==> config.mk <==
export PLATFORM = ihp-sg13g2
export DESIGN_NAME = uart_tx_controller
export DESIGN_NICKNAME = d
export VERILOG_FILES = /design/src/rtl/uart_tx_controller.sv
export SDC_FILE = /design/constraint.sdc
export NUM_CORES = 1
export LEC_CHECK = 0
export ABC_AREA = 1
export CAP_MARGIN = 20
export CORE_MARGIN = 25
export CORE_UTILIZATION = 31
export DETAILED_ROUTE_END_ITERATION = 16
export DONT_BUFFER_PORTS = 1
export PLACE_DENSITY = 0.48
export SLEW_MARGIN = 10
export SYNTH_ARGS = -nofsm -noshare
export SYNTH_HDL_FRONTEND = slang
export SYNTH_SLANG_ARGS = --single-unit
==> constraint.sdc <==
create_clock -name CLK -period 1.2 [get_ports CLK]
set_input_delay 0.24 -clock CLK [delete_from_list [all_inputs] [get_ports CLK]]
set_output_delay 0.24 -clock CLK [all_outputs]
set_load 0.005 [all_outputs]
==> src/rtl/uart_tx_controller.sv <==
// -----------------------------------------------------------------------------
// uart_tx_controller
//
// Sequencing controller for the UART transmit path.  Accepts a parallel word
// from the TX data source, captures it together with the parity configuration,
// and steps the bit serializer through START, DATA, optional PARITY and STOP.
// Chooses the bit on the TX line, supplies the parity bit and reports BUSY.
//
// Optional feature macro: UART_TX_BACK_TO_BACK_EN
//   defined   : DATA_VALID seen in STOP is accepted and the next frame starts
//               immediately (gapless frames, BUSY stays high).
//   undefined : STOP always returns to IDLE; DATA_VALID in STOP is ignored.
//
// Ports
//   CLK        in   TX bit clock, one bit period per cycle
//   RST        in   asynchronous reset, active-low
//   P_DATA     in   word to transmit, sampled on acceptance
//   DATA_VALID in   request to send P_DATA
//   PAR_EN     in   parity bit enable, sampled on acceptance
//   PAR_TYP    in   parity type (0 even, 1 odd), sampled on acceptance
//   ser_done   in   serializer is presenting its last data bit
//   ser_data   in   current serializer bit
//   ser_en     out  serializer shift enable (DATA state only)
//   ser_load   out  one-cycle pulse, serializer captures ser_pdata
//   ser_pdata  out  held copy of the accepted word
//   TX_OUT     out  serial line
//   BUSY       out  frame in progress
//   FRAME_ERR  out  sticky, serializer never signalled the end of the data phase
// -----------------------------------------------------------------------------
module uart_tx_controller #(
   parameter int WIDTH_DATA = 8
) (
   input  logic                  CLK,
   input  logic                  RST,
   input  logic [WIDTH_DATA-1:0] P_DATA,
   input  logic                  DATA_VALID,
   input  logic                  PAR_EN,
   input  logic                  PAR_TYP,
   input  logic                  ser_done,
   input  logic                  ser_data,
   output logic                  ser_en,
   output logic                  ser_load,
   output logic [WIDTH_DATA-1:0] ser_pdata,
   output logic                  TX_OUT,
   output logic                  BUSY,
   output logic                  FRAME_ERR
);

   localparam int CNT_W = $clog2(WIDTH_DATA + 1);

   typedef enum logic [2:0] {
      IDLE   = 3'd0,
      START  = 3'd1,
      DATA   = 3'd2,
      PARITY = 3'd3,
      STOP   = 3'd4
   } state_t;

   state_t                state_q,   state_d;
   logic [CNT_W-1:0]      cnt_q,     cnt_d;
   logic [WIDTH_DATA-1:0] pdata_q,   pdata_d;
   logic                  par_en_q,  par_en_d;
   logic                  par_typ_q, par_typ_d;
   logic                  xor_q,     xor_d;
   logic                  load_q,    load_d;
   logic                  ferr_q,    ferr_d;
   logic                  accept;

   always_ff @(posedge CLK or negedge RST) begin
      if (!RST) begin
         state_q   <= IDLE;
         cnt_q     <= '0;
         pdata_q   <= '0;
         par_en_q  <= 1'b0;
         par_typ_q <= 1'b0;
         xor_q     <= 1'b0;
         load_q    <= 1'b0;
         ferr_q    <= 1'b0;
      end else begin
         state_q   <= state_d;
         cnt_q     <= cnt_d;
         pdata_q   <= pdata_d;
         par_en_q  <= par_en_d;
         par_typ_q <= par_typ_d;
         xor_q     <= xor_d;
         load_q    <= load_d;
         ferr_q    <= ferr_d;
      end
   end

   always_comb begin
      state_d   = state_q;
      cnt_d     = cnt_q;
      pdata_d   = pdata_q;
      par_en_d  = par_en_q;
      par_typ_d = par_typ_q;
      xor_d     = xor_q;
      load_d    = 1'b0;
      ferr_d    = ferr_q;
      accept    = 1'b0;

      ser_en    = 1'b0;
      TX_OUT    = 1'b1;

      case (state_q)
         IDLE: begin
            accept = DATA_VALID;
         end
         START: begin
            TX_OUT  = 1'b0;
            cnt_d   = '0;
            state_d = DATA;
         end
         DATA: begin
            ser_en = 1'b1;
            TX_OUT = ser_data;
            cnt_d  = cnt_q + 1'b1;
            if (ser_done) begin
               state_d = par_en_q ? PARITY : STOP;
            end else if (cnt_q == CNT_W'(WIDTH_DATA - 1)) begin
               // Last permitted data cycle without ser_done: abandon parity.
               ferr_d  = 1'b1;
               state_d = STOP;
            end
         end
         PARITY: begin
            // Stored XOR of the word, inverted for odd parity.
            TX_OUT  = xor_q ^ par_typ_q;
            state_d = STOP;
         end
         STOP: begin
            TX_OUT  = 1'b1;
            state_d = IDLE;
`ifdef UART_TX_BACK_TO_BACK_EN
            accept  = DATA_VALID;
`else
            accept  = 1'b0;
`endif
         end
         default: begin
            state_d = IDLE;
         end
      endcase

      // Acceptance overrides the per-state next state (IDLE or STOP).
      if (accept) begin
         state_d   = START;
         pdata_d   = P_DATA;
         par_en_d  = PAR_EN;
         par_typ_d = PAR_TYP;
         xor_d     = ^P_DATA;
         load_d    = 1'b1;
         ferr_d    = 1'b0;
      end
   end

   // ser_load is registered so it coincides with the freshly captured
   // ser_pdata in the START cycle, before the first DATA shift.
   assign ser_load  = load_q;
   assign ser_pdata = pdata_q;
   assign BUSY      = (state_q != IDLE);
   assign FRAME_ERR = ferr_q;

endmodule
==> results.ini, run 1 <==
[logic_synthesis]
synth.area.top_cells = dfrbpq_1, mux2_1, nand2_1
synth_area_mm2 = 0.001769
synthFlopType = dfrbpq_1
ys_types = 20
syn-num-nets = 107
synth_area_leader_cell = dfrbpq_1
yosysSeqAreaShare_pct = 55.39
avgSynthCellArea_um2 = 19.23
synth_top_area_share_pct = 55.39
yosysWarnings = 1
ys_ff_latch = 20
syn_inst = 92

[sta]
max-slew-margin-rel_pct = 93.47
hold_viol = 0
fmax_mhz = 968.0
rsz0062_at_grt = false
worst_pin_slew_ps = 163.8
fin_setup_tns_ps = 0
maxSlewViolCount = 0
setup_viol = 0
drv_fanout = 0
hold-worst-slack_ps = 148.8
period_minus_slack_ps = 1033
fin_skew_ps = 5.061
finalCritPeriodShare_pct = 86.09

[job]
maxCapViolCount = 0

[floorplan]
die_h_um = 125.5
n_tap_cell = 0
initial_core_util_pct = 32.89
dieArea_mm2 = 0.01576
core_area_mm2 = 0.005378
rows = 19
io_pins = 28
die_x_um = 125.5

[critical_path]
reg2reg_depth = 5
max_stage_delay_ps = 220
critPathMaxFanout = 8
startpoint_type = flip-flop
cp-end-kind = flip-flop
cp.required_ps = 1270
critPathSlowestCell = dfrbpq_1
reg2reg_slack_ps = 170
r2r_end = ser_pdata[1]
r2r-start = state_q[1]
crit_chain = inv_4 > nand3_1 > nor2b_2 > buf_4 > mux2_2
critPathKind = reg -> reg
worstPathArrival_ps = 1100

[clock_tree]
cts_max_level = 2
cts-root-buf = buf_4
cts.path.max_buffers = 2
cts_tree = done
clock_latency_ps = 190
clkSinkCount = 20
cts_hold_buf = 0
clkSlewWorstSetupHoldPaths_ps = 40
post_cts_resized = 0
cts_setup_buffers = 0
cts_buffers = 5

[detailed_routing]
via_per_inst = 6.112
drt_iter0_drc = 42
wl_metal3_mm = 1.592
wl_metal4_um = 0
dr.max_layer_used = Metal3
dr.pass1.iters = 4
vias = 599
route.detailed.drc = 0
antenna_left = 0
wl_mm = 3.112
avgRoutedWirePerCell_um = 31.76
metal2Wirelength_mm = 1.519

[layout]
layout_commonest_cell = dfrbpq_1
antenna_cells = 0
finalNetCount = 115
drive_above_1_share_pct = 13.27
final_cell_mix = dfrbpq_1, nand2_1, mux2_1, xnor2_1, buf_4
synthToLayoutAreaGrowth_pct = 4.000
final_util_pct = 34.21

[power_and_ir_drop]
finalPower_mw = 2.260
powerDensity_mw_per_mm2 = 1228
peakVddDrop_mv = 5.609
leakage_nw = 230.2

[global_routing]
grt_max_degree = 21
grt_pass1_wl_mm = 4.773
antenna_found_initial = 0
first_global_vias = 652
grt_usage_pct = 2.941
grt_overflow = 0

[worst_hold_path]
hold_class = in -> async

[status]
status = finished clean

[placement]
portBuffers = 0
place.gp.congestion = 0.5091
dp_hpwl_mm = 2.479

-- metal layers --
layer   global-route usage, %  vias to the layer above
Metal1                      -                      330
Metal2                  6.592                      269
Metal3                  5.294                        0
Metal4                      0                        0
Metal5                      0                        -
-- registers in the layout (all words and copies together), names as in the netlist --
register and flops:
ser_pdata 8, cnt_q 4, state_q 3, FRAME_ERR 1, par_en_q 1, par_typ_q 1
ser_load 1, xor_q 1
-- worst max-delay path by stage --
| stage | from | to | depth (start not counted) |
|---|---|---|---|
| floorplan | state_q[0] | par_typ_q | 5 |
| global placement | state_q[2] | ser_pdata[0] | 5 |
| detailed placement | state_q[1] | ser_pdata[0] | 5 |
| CTS | state_q[1] | ser_pdata[1] | 5 |
| global route | state_q[1] | ser_pdata[1] | 5 |
| finish | state_q[1] | ser_pdata[1] | 5 |
-- power by group --
part	switching (mW)	total [mW]	internal, mW
clock network	0.144	0.298	0.153
logic	0.254	0.533	0.279
registers	0.138	1.43	1.29
-- synthesized netlist by cell type, drive strengths merged, types with 3 or more instances --
master	instances
inv	8
xor2	4
nand3	5
xnor2	7
nand2	17
nor2	5
dfrbpq	20
o21ai	3
mux2	10
nand2b	3
-- worst max-delay path, delay by kind of cell (launching register included) --
family,cells,cell delay (ps)
buf+inv,2,220
flops,1,220
simple gates,2,300
mux,1,180
-- logic make-up after synthesis --
kind of cell / synth area share (%)
xor gates and xnor gates: 9.026
DFF: 55.39
buffers and inverters: 4.718
and+or+nand+nor: 16.51
AOI/OAI and AO/OA: 3.895
muxes: 10.46
-- area by class of cell --
class	instances	area (um^2)
Sequential cell	20	979.8
Timing Repair Buffer	2	21.77
Fill cell	340	3538
Multi-Input combinational cell	63	705.8
Clock buffer	5	72.58
Inverter	8	59.88
-- per-stage QoR --
stage	setup slack (ps)	cell area, um^2	instances
after floorplan	329.6	1769	92
after global placement	221.8	1767	93
after detailed placement	177.3	1767	93
after CTS	168.5	1840	98
after global routing	95.06	1840	98
final	167.0	1840	98
No activity file was read; power rests on OpenSTA's default activity.
==> inputs of run 2 (changes only) <==
--- a/config.mk
+++ b/config.mk
@@ -7,6 +7,7 @@
 export LEC_CHECK = 0
 export ABC_AREA = 1
 export CAP_MARGIN = 20
+export CORE_ASPECT_RATIO = 1.1
 export CORE_MARGIN = 25
 export CORE_UTILIZATION = 31
 export DETAILED_ROUTE_END_ITERATION = 16
==> results.ini, run 2 (synthesis results as in run 1) <==
[power_and_ir_drop]
switchingPower_uw = 529.0
powerDensity_mw_per_mm2 = 1225
power_frac_comb_pct = 24.1
leakage_nw = 230.2
peakVddDrop_mv = 4.175
p_clk_share_pct = 13.0
swShare_pct = 23.35
power_frac_seq_pct = 63.0
p_int_mw = 1.736

[layout]
multi_input_area_um2 = 705.8
final_cell_area_mm2 = 0.001849
finalNetCount = 115
stdcell_count = 98
drive_above_1_share_pct = 13.27
antenna_cells = 0
final_cell_mix = dfrbpq_1, nand2_1, mux2_1, xnor2_1
ff_latch_area_um2 = 979.8
largest_reg_flops = 8
n_fill_cell = 347
layout_commonest_cell = dfrbpq_1
synthToLayoutAreaGrowth_pct = 4.513

[critical_path]
critPathMaxFanout = 7
worstPathArrival_ps = 1070
critPathKind = reg -> reg
cp-end-kind = flip-flop
cp.required_ps = 1270
startpoint_type = flip-flop

[clock_tree]
clkSinkCount = 20
post_cts_resized = 0
clock_latency_ps = 180
cts_hold_buf = 0
cts-root-buf = buf_4
cts_tree = done
cts_setup_buffers = 0
cts_max_level = 2
cts_buffers = 5
clkSlewWorstSetupHoldPaths_ps = 40
cts.path.max_buffers = 2

[sta]
fmax_mhz = 1001
finalCritPeriodShare_pct = 83.24
fin_skew_ps = 1.281
setup_viol = 0
hold_viol = 0
worst_pin_slew_ps = 212.4
drv_fanout = 0
maxSlewViolCount = 0
max-slew-margin-rel_pct = 91.53
rsz0062_at_grt = false
period_minus_slack_ps = 998.8
fin_setup_tns_ps = 0

[status]
status = finished clean

[global_routing]
grt_pass1_wl_mm = 4.593
first_global_vias = 637
grt_overflow = 0
antenna_found_initial = 0
grt_max_degree = 21
grt_usage_pct = 2.940

[detailed_routing]
avgRoutedWirePerCell_um = 31.68
dr.pass1.iters = 4
wl_mm = 3.105
via_per_inst = 5.878
wl_metal4_um = 7
route.detailed.drc = 0
vias = 576
metal2Wirelength_mm = 1.545
wl_metal3_mm = 1.552
drt_iter0_drc = 22
antenna_left = 0

[floorplan]
core_area_mm2 = 0.005407
die_h_um = 129.2
die_x_um = 122.0
initial_core_util_pct = 32.72
dieArea_mm2 = 0.01577
n_tap_cell = 0
io_pins = 28
rows = 20

[placement]
dp.cells = 93
place.gp.congestion = 0.4868
dp_hpwl_mm = 2.500
place_area_mm2 = 0.001776
portBuffers = 0

[worst_hold_path]
hold_class = in -> async

[job]
maxCapViolCount = 0

## run 2: cell count changes in the layout (fill, tap and decap cells not counted)
cell,delta
buf_8,+1
buf_4,-1
## run 2: routing by layer
layer | global-route usage (%) | vias up | part of all wire (%)
Metal4 | 0 | 0 | 0.23
Metal2 | 6.367 | 241 | 50
Metal5 | 0 | - | 0
Metal1 | - | 331 | -
Metal3 | 5.465 | 4 | 50
## run 2: final timing paths
| path | cells after the start | endpoint | slack, ps | start |
|---|---|---|---|---|
| max in group asynchronous | 0 | ser_pdata[5] | 1030 | RST |
| max reg2reg | 5 | ser_pdata[4] | 200 | state_q[1] |
| min | 0 | ser_pdata[2] | 150 | RST |
| min reg2reg | 2 | cnt_q[2] | 300 | cnt_q[2] |
| max | 5 | ser_pdata[4] | 200 | state_q[1] |
| min in group CLK | 1 | par_en_q | 180 | PAR_EN |
## run 2: final cells by class
type / count / share of cell area (%)
clock buffers: 5 / 3.925
inverters: 8 / 3.238
multi-input cells: 63 / 38.17
flip-flops and latches: 20 / 52.99
repair buffers: 2 / 1.668
## run 2: worst max-delay path: stages (launching register included)
cell and delay [ps]:
dfrbpq_1 210, inv_4 30, nand3_1 130, nor2b_2 210
buf_8 140, mux2_1 150
## run 2: power by group through the flow
stage	Clock [mW]	Sequential, mW	Combinational [mW]
after detailed placement	0	1.45	0.557
after global routing	0.330	1.46	0.616
after global placement	0	1.45	0.553
final	0.294	1.43	0.545
after floorplan	0	1.39	0.459
after CTS	0.305	1.44	0.554
## run 2: stage by stage
step | util, % | total power [mW] | setup slack (ps) | hold WS, ps
after floorplan | - | 1.852 | 329.6 | 264.9
after global placement | 32.85 | 2.004 | 239.3 | 279.1
after detailed placement | 32.85 | 2.007 | 203.1 | 287.8
after CTS | 34.19 | 2.303 | 193.0 | 156.7
after global routing | 34.19 | 2.410 | 110.0 | 138.0
final | 34.19 | 2.265 | 201.2 | 151.1
==> inputs of run 3 (changes only) <==
--- a/config.mk
+++ b/config.mk
@@ -5,7 +5,7 @@
 export SDC_FILE = /design/constraint.sdc
 export NUM_CORES = 1
 export LEC_CHECK = 0
-export ABC_AREA = 1
+export ABC_AREA = 0
 export CAP_MARGIN = 20
 export CORE_ASPECT_RATIO = 1.1
 export CORE_MARGIN = 25
==> constraint.sdc (replaced) <==
create_clock -name CLK -period 1 [get_ports CLK]
set_input_delay 0.2 -clock CLK [delete_from_list [all_inputs] [get_ports CLK]]
set_output_delay 0.2 -clock CLK [all_outputs]
set_load 0.005 [all_outputs]
==> results.ini, run 3 <==
[status]
status = finished clean

[logic_synthesis]
synth.area.top_cells = dfrbpq_1, mux2_1, xnor2_1
synth_top_area_share_pct = 54.55
syn_inst = 93
synth_common_cells = dfrbpq_1, mux2_1, a21oi_1
synth_area_mm2 = 0.001796
synth_most_common_cell = dfrbpq_1
synth_area_leader_cell = dfrbpq_1
yosysWarnings = 1
yosysSeqAreaShare_pct = 54.55
syn-num-nets = 108
synthFlopType = dfrbpq_1
ys_ff_latch = 20
avgSynthCellArea_um2 = 19.31
ys_types = 22

[clock_tree]
clkSlewWorstSetupHoldPaths_ps = 40
clkSinkCount = 20
cts_hold_buf = 0
cts.path.max_buffers = 2
cts_buffers = 5
cts_tree = done
cts-root-buf = buf_4
cts_max_level = 2
clock_latency_ps = 190

[critical_path]
cp.depth = 4
critPathSlowestCell = dfrbpq_2
crit_family = flip-flops
cp-end-kind = output port
crit_chain = buf_4 > nor3_2 > a21oi_1 > or2_1
max_stage_delay_ps = 210
crit_buf_inv = 1
reg2reg_depth = 4
startpoint_type = flip-flop
cp.required_ps = 800
critPathKind = reg -> out
critPathMaxFanout = 7
worstPathArrival_ps = 730

[placement]
place_area_mm2 = 0.001787
place.gp.congestion = 0.5146
dp_hpwl_mm = 2.614
dp.cells = 98
portBuffers = 0

[detailed_routing]
route.detailed.drc = 0
via_per_inst = 6.330
avgRoutedWirePerCell_um = 32.92
drt_iter0_drc = 26
wl_mm = 3.490
dr.pass1.iters = 4
vias = 671
antenna_left = 0

[job]
maxCapViolCount = 0

[layout]
largest_reg_flops = 8
drive_above_1_share_pct = 16.98
antenna_cells = 0
stdcell_count = 106
finalNetCount = 123
final_cell_mix = dfrbpq_1, mux2_1, a21oi_1, o21ai_1, buf_1
final_cell_area_mm2 = 0.001936
layout_commonest_cell = dfrbpq_1
n_fill_cell = 357
synthToLayoutAreaGrowth_pct = 7.778
final_util_pct = 35.57

[floorplan]
n_tap_cell = 0
core_area_mm2 = 0.005443
dieArea_mm2 = 0.01592
die_x_um = 122.6
die_h_um = 129.8
io_pins = 28
rows = 20
initial_core_util_pct = 33.00

[sta]
maxSlewViolCount = 0
drv_fanout = 0
worst_pin_slew_ps = 183.2
setup_viol = 0
fmax_mhz = 1070
max-slew-margin-rel_pct = 92.70
period_minus_slack_ps = 934.2
fin_skew_ps = 4.708
hold-worst-slack_ps = 108.7
hold_viol = 0
finalCritPeriodShare_pct = 93.42

[global_routing]
grt_pass1_wl_mm = 5.097
grt_overflow = 0
antenna_found_initial = 0
first_global_vias = 706
grt_usage_pct = 3.042
grt_max_degree = 21

[power_and_ir_drop]
switchingPower_uw = 730.1
peakVddDrop_mv = 8.572
powerDensity_mw_per_mm2 = 1515
power_frac_seq_pct = 60.1
p_clk_share_pct = 12.2
swShare_pct = 24.90
p_int_mw = 2.202
power_frac_comb_pct = 27.7
leakage_nw = 226.7

[worst_hold_path]
hold_class = in -> async

==> run 3: changes by cell type in the layout (fill, tap and decap cells not counted), sizes merged, moves of 2 or more <==
cell | before | now
nand3b | 2 | 0
nand3 | 5 | 3
or2 | 0 | 2
nor3 | 2 | 5
o21ai | 3 | 8
nor2b | 1 | 3
inv | 8 | 3
a21oi | 2 | 9
nand2 | 17 | 6
xor2 | 4 | 1
buf | 7 | 17
==> run 3: per-layer routing <==
layer	vias up	wire, um	GRT usage, %
Metal5	-	0	0
Metal4	0	22	0
Metal3	9	1671	5.397
Metal2	302	1796	6.917
Metal1	360	-	-
==> run 3: area by class of cell <==
cell class              count  area (um^2)  share of cell area [%]
inverters                   3        21.77                   1.125
repair buffers             12        114.3                   5.904
clock buffers               5        72.58                   3.749
flip-flops and latches     20        988.8                   51.08
multi-input cells          66        738.5                   38.14
==> run 3: timing repair <==
| item | in CTS | in global routing |
|---|---|---|
| setup buffers | 0 | 3 |
| pin swaps | 0 | 3 |
| gates resized for setup | 5 | 9 |
| setup endpoints to repair | 2 | 8 |
==> run 3: power groups by stage <==
stage / sequential, mW / clock [mW] / combinational [mW]
5_1_grt: 1.81 / 0.407 / 0.899
6_report: 1.76 / 0.359 / 0.812
2_1_floorplan: 1.70 / 0 / 0.637
3_3_place_gp: 1.76 / 0 / 0.722
3_5_place_dp: 1.76 / 0 / 0.739
4_1_cts: 1.76 / 0.377 / 0.753
==> run 3: final timing paths <==
| kind | end | slack [ps] | start |
|---|---|---|---|
| min in group CLK | state_q[0] | 110 | DATA_VALID |
| worst min register to register | xor_q | 300 | xor_q |
| max in group asynchronous | state_q[0] | 870 | RST |
| worst max register to register | state_q[1] | 90 | cnt_q[1] |
| worst max-delay path | TX_OUT | 70 | state_q[0] |
| worst min-delay path | ser_load | 110 | RST |
==> run 3: cell families after synthesis <==
family                 Yosys count  share of synthesized area [%]
AND/OR/NAND/NOR                 29                          13.94
flip-flops                      20                          54.55
AO/OA/AOI/OAI                   19                          9.794
multiplexers                    10                          10.10
XOR/XNOR                         8                          6.465
buffers and inverters            7                          5.152
==> run 3: through the flow <==
| step | total power, mW | setup TNS (ps) | setup WS (ps) |
|---|---|---|---|
| global placement | 2.486 | 0 | 82.05 |
| detailed placement | 2.497 | 0 | 69.52 |
| finish | 2.932 | 0 | 65.78 |
| CTS | 2.888 | 0 | 0.7706 |
| floorplan | 2.342 | 0 | 163.0 |
| global route | 3.114 | -3.141 | -3.141 |
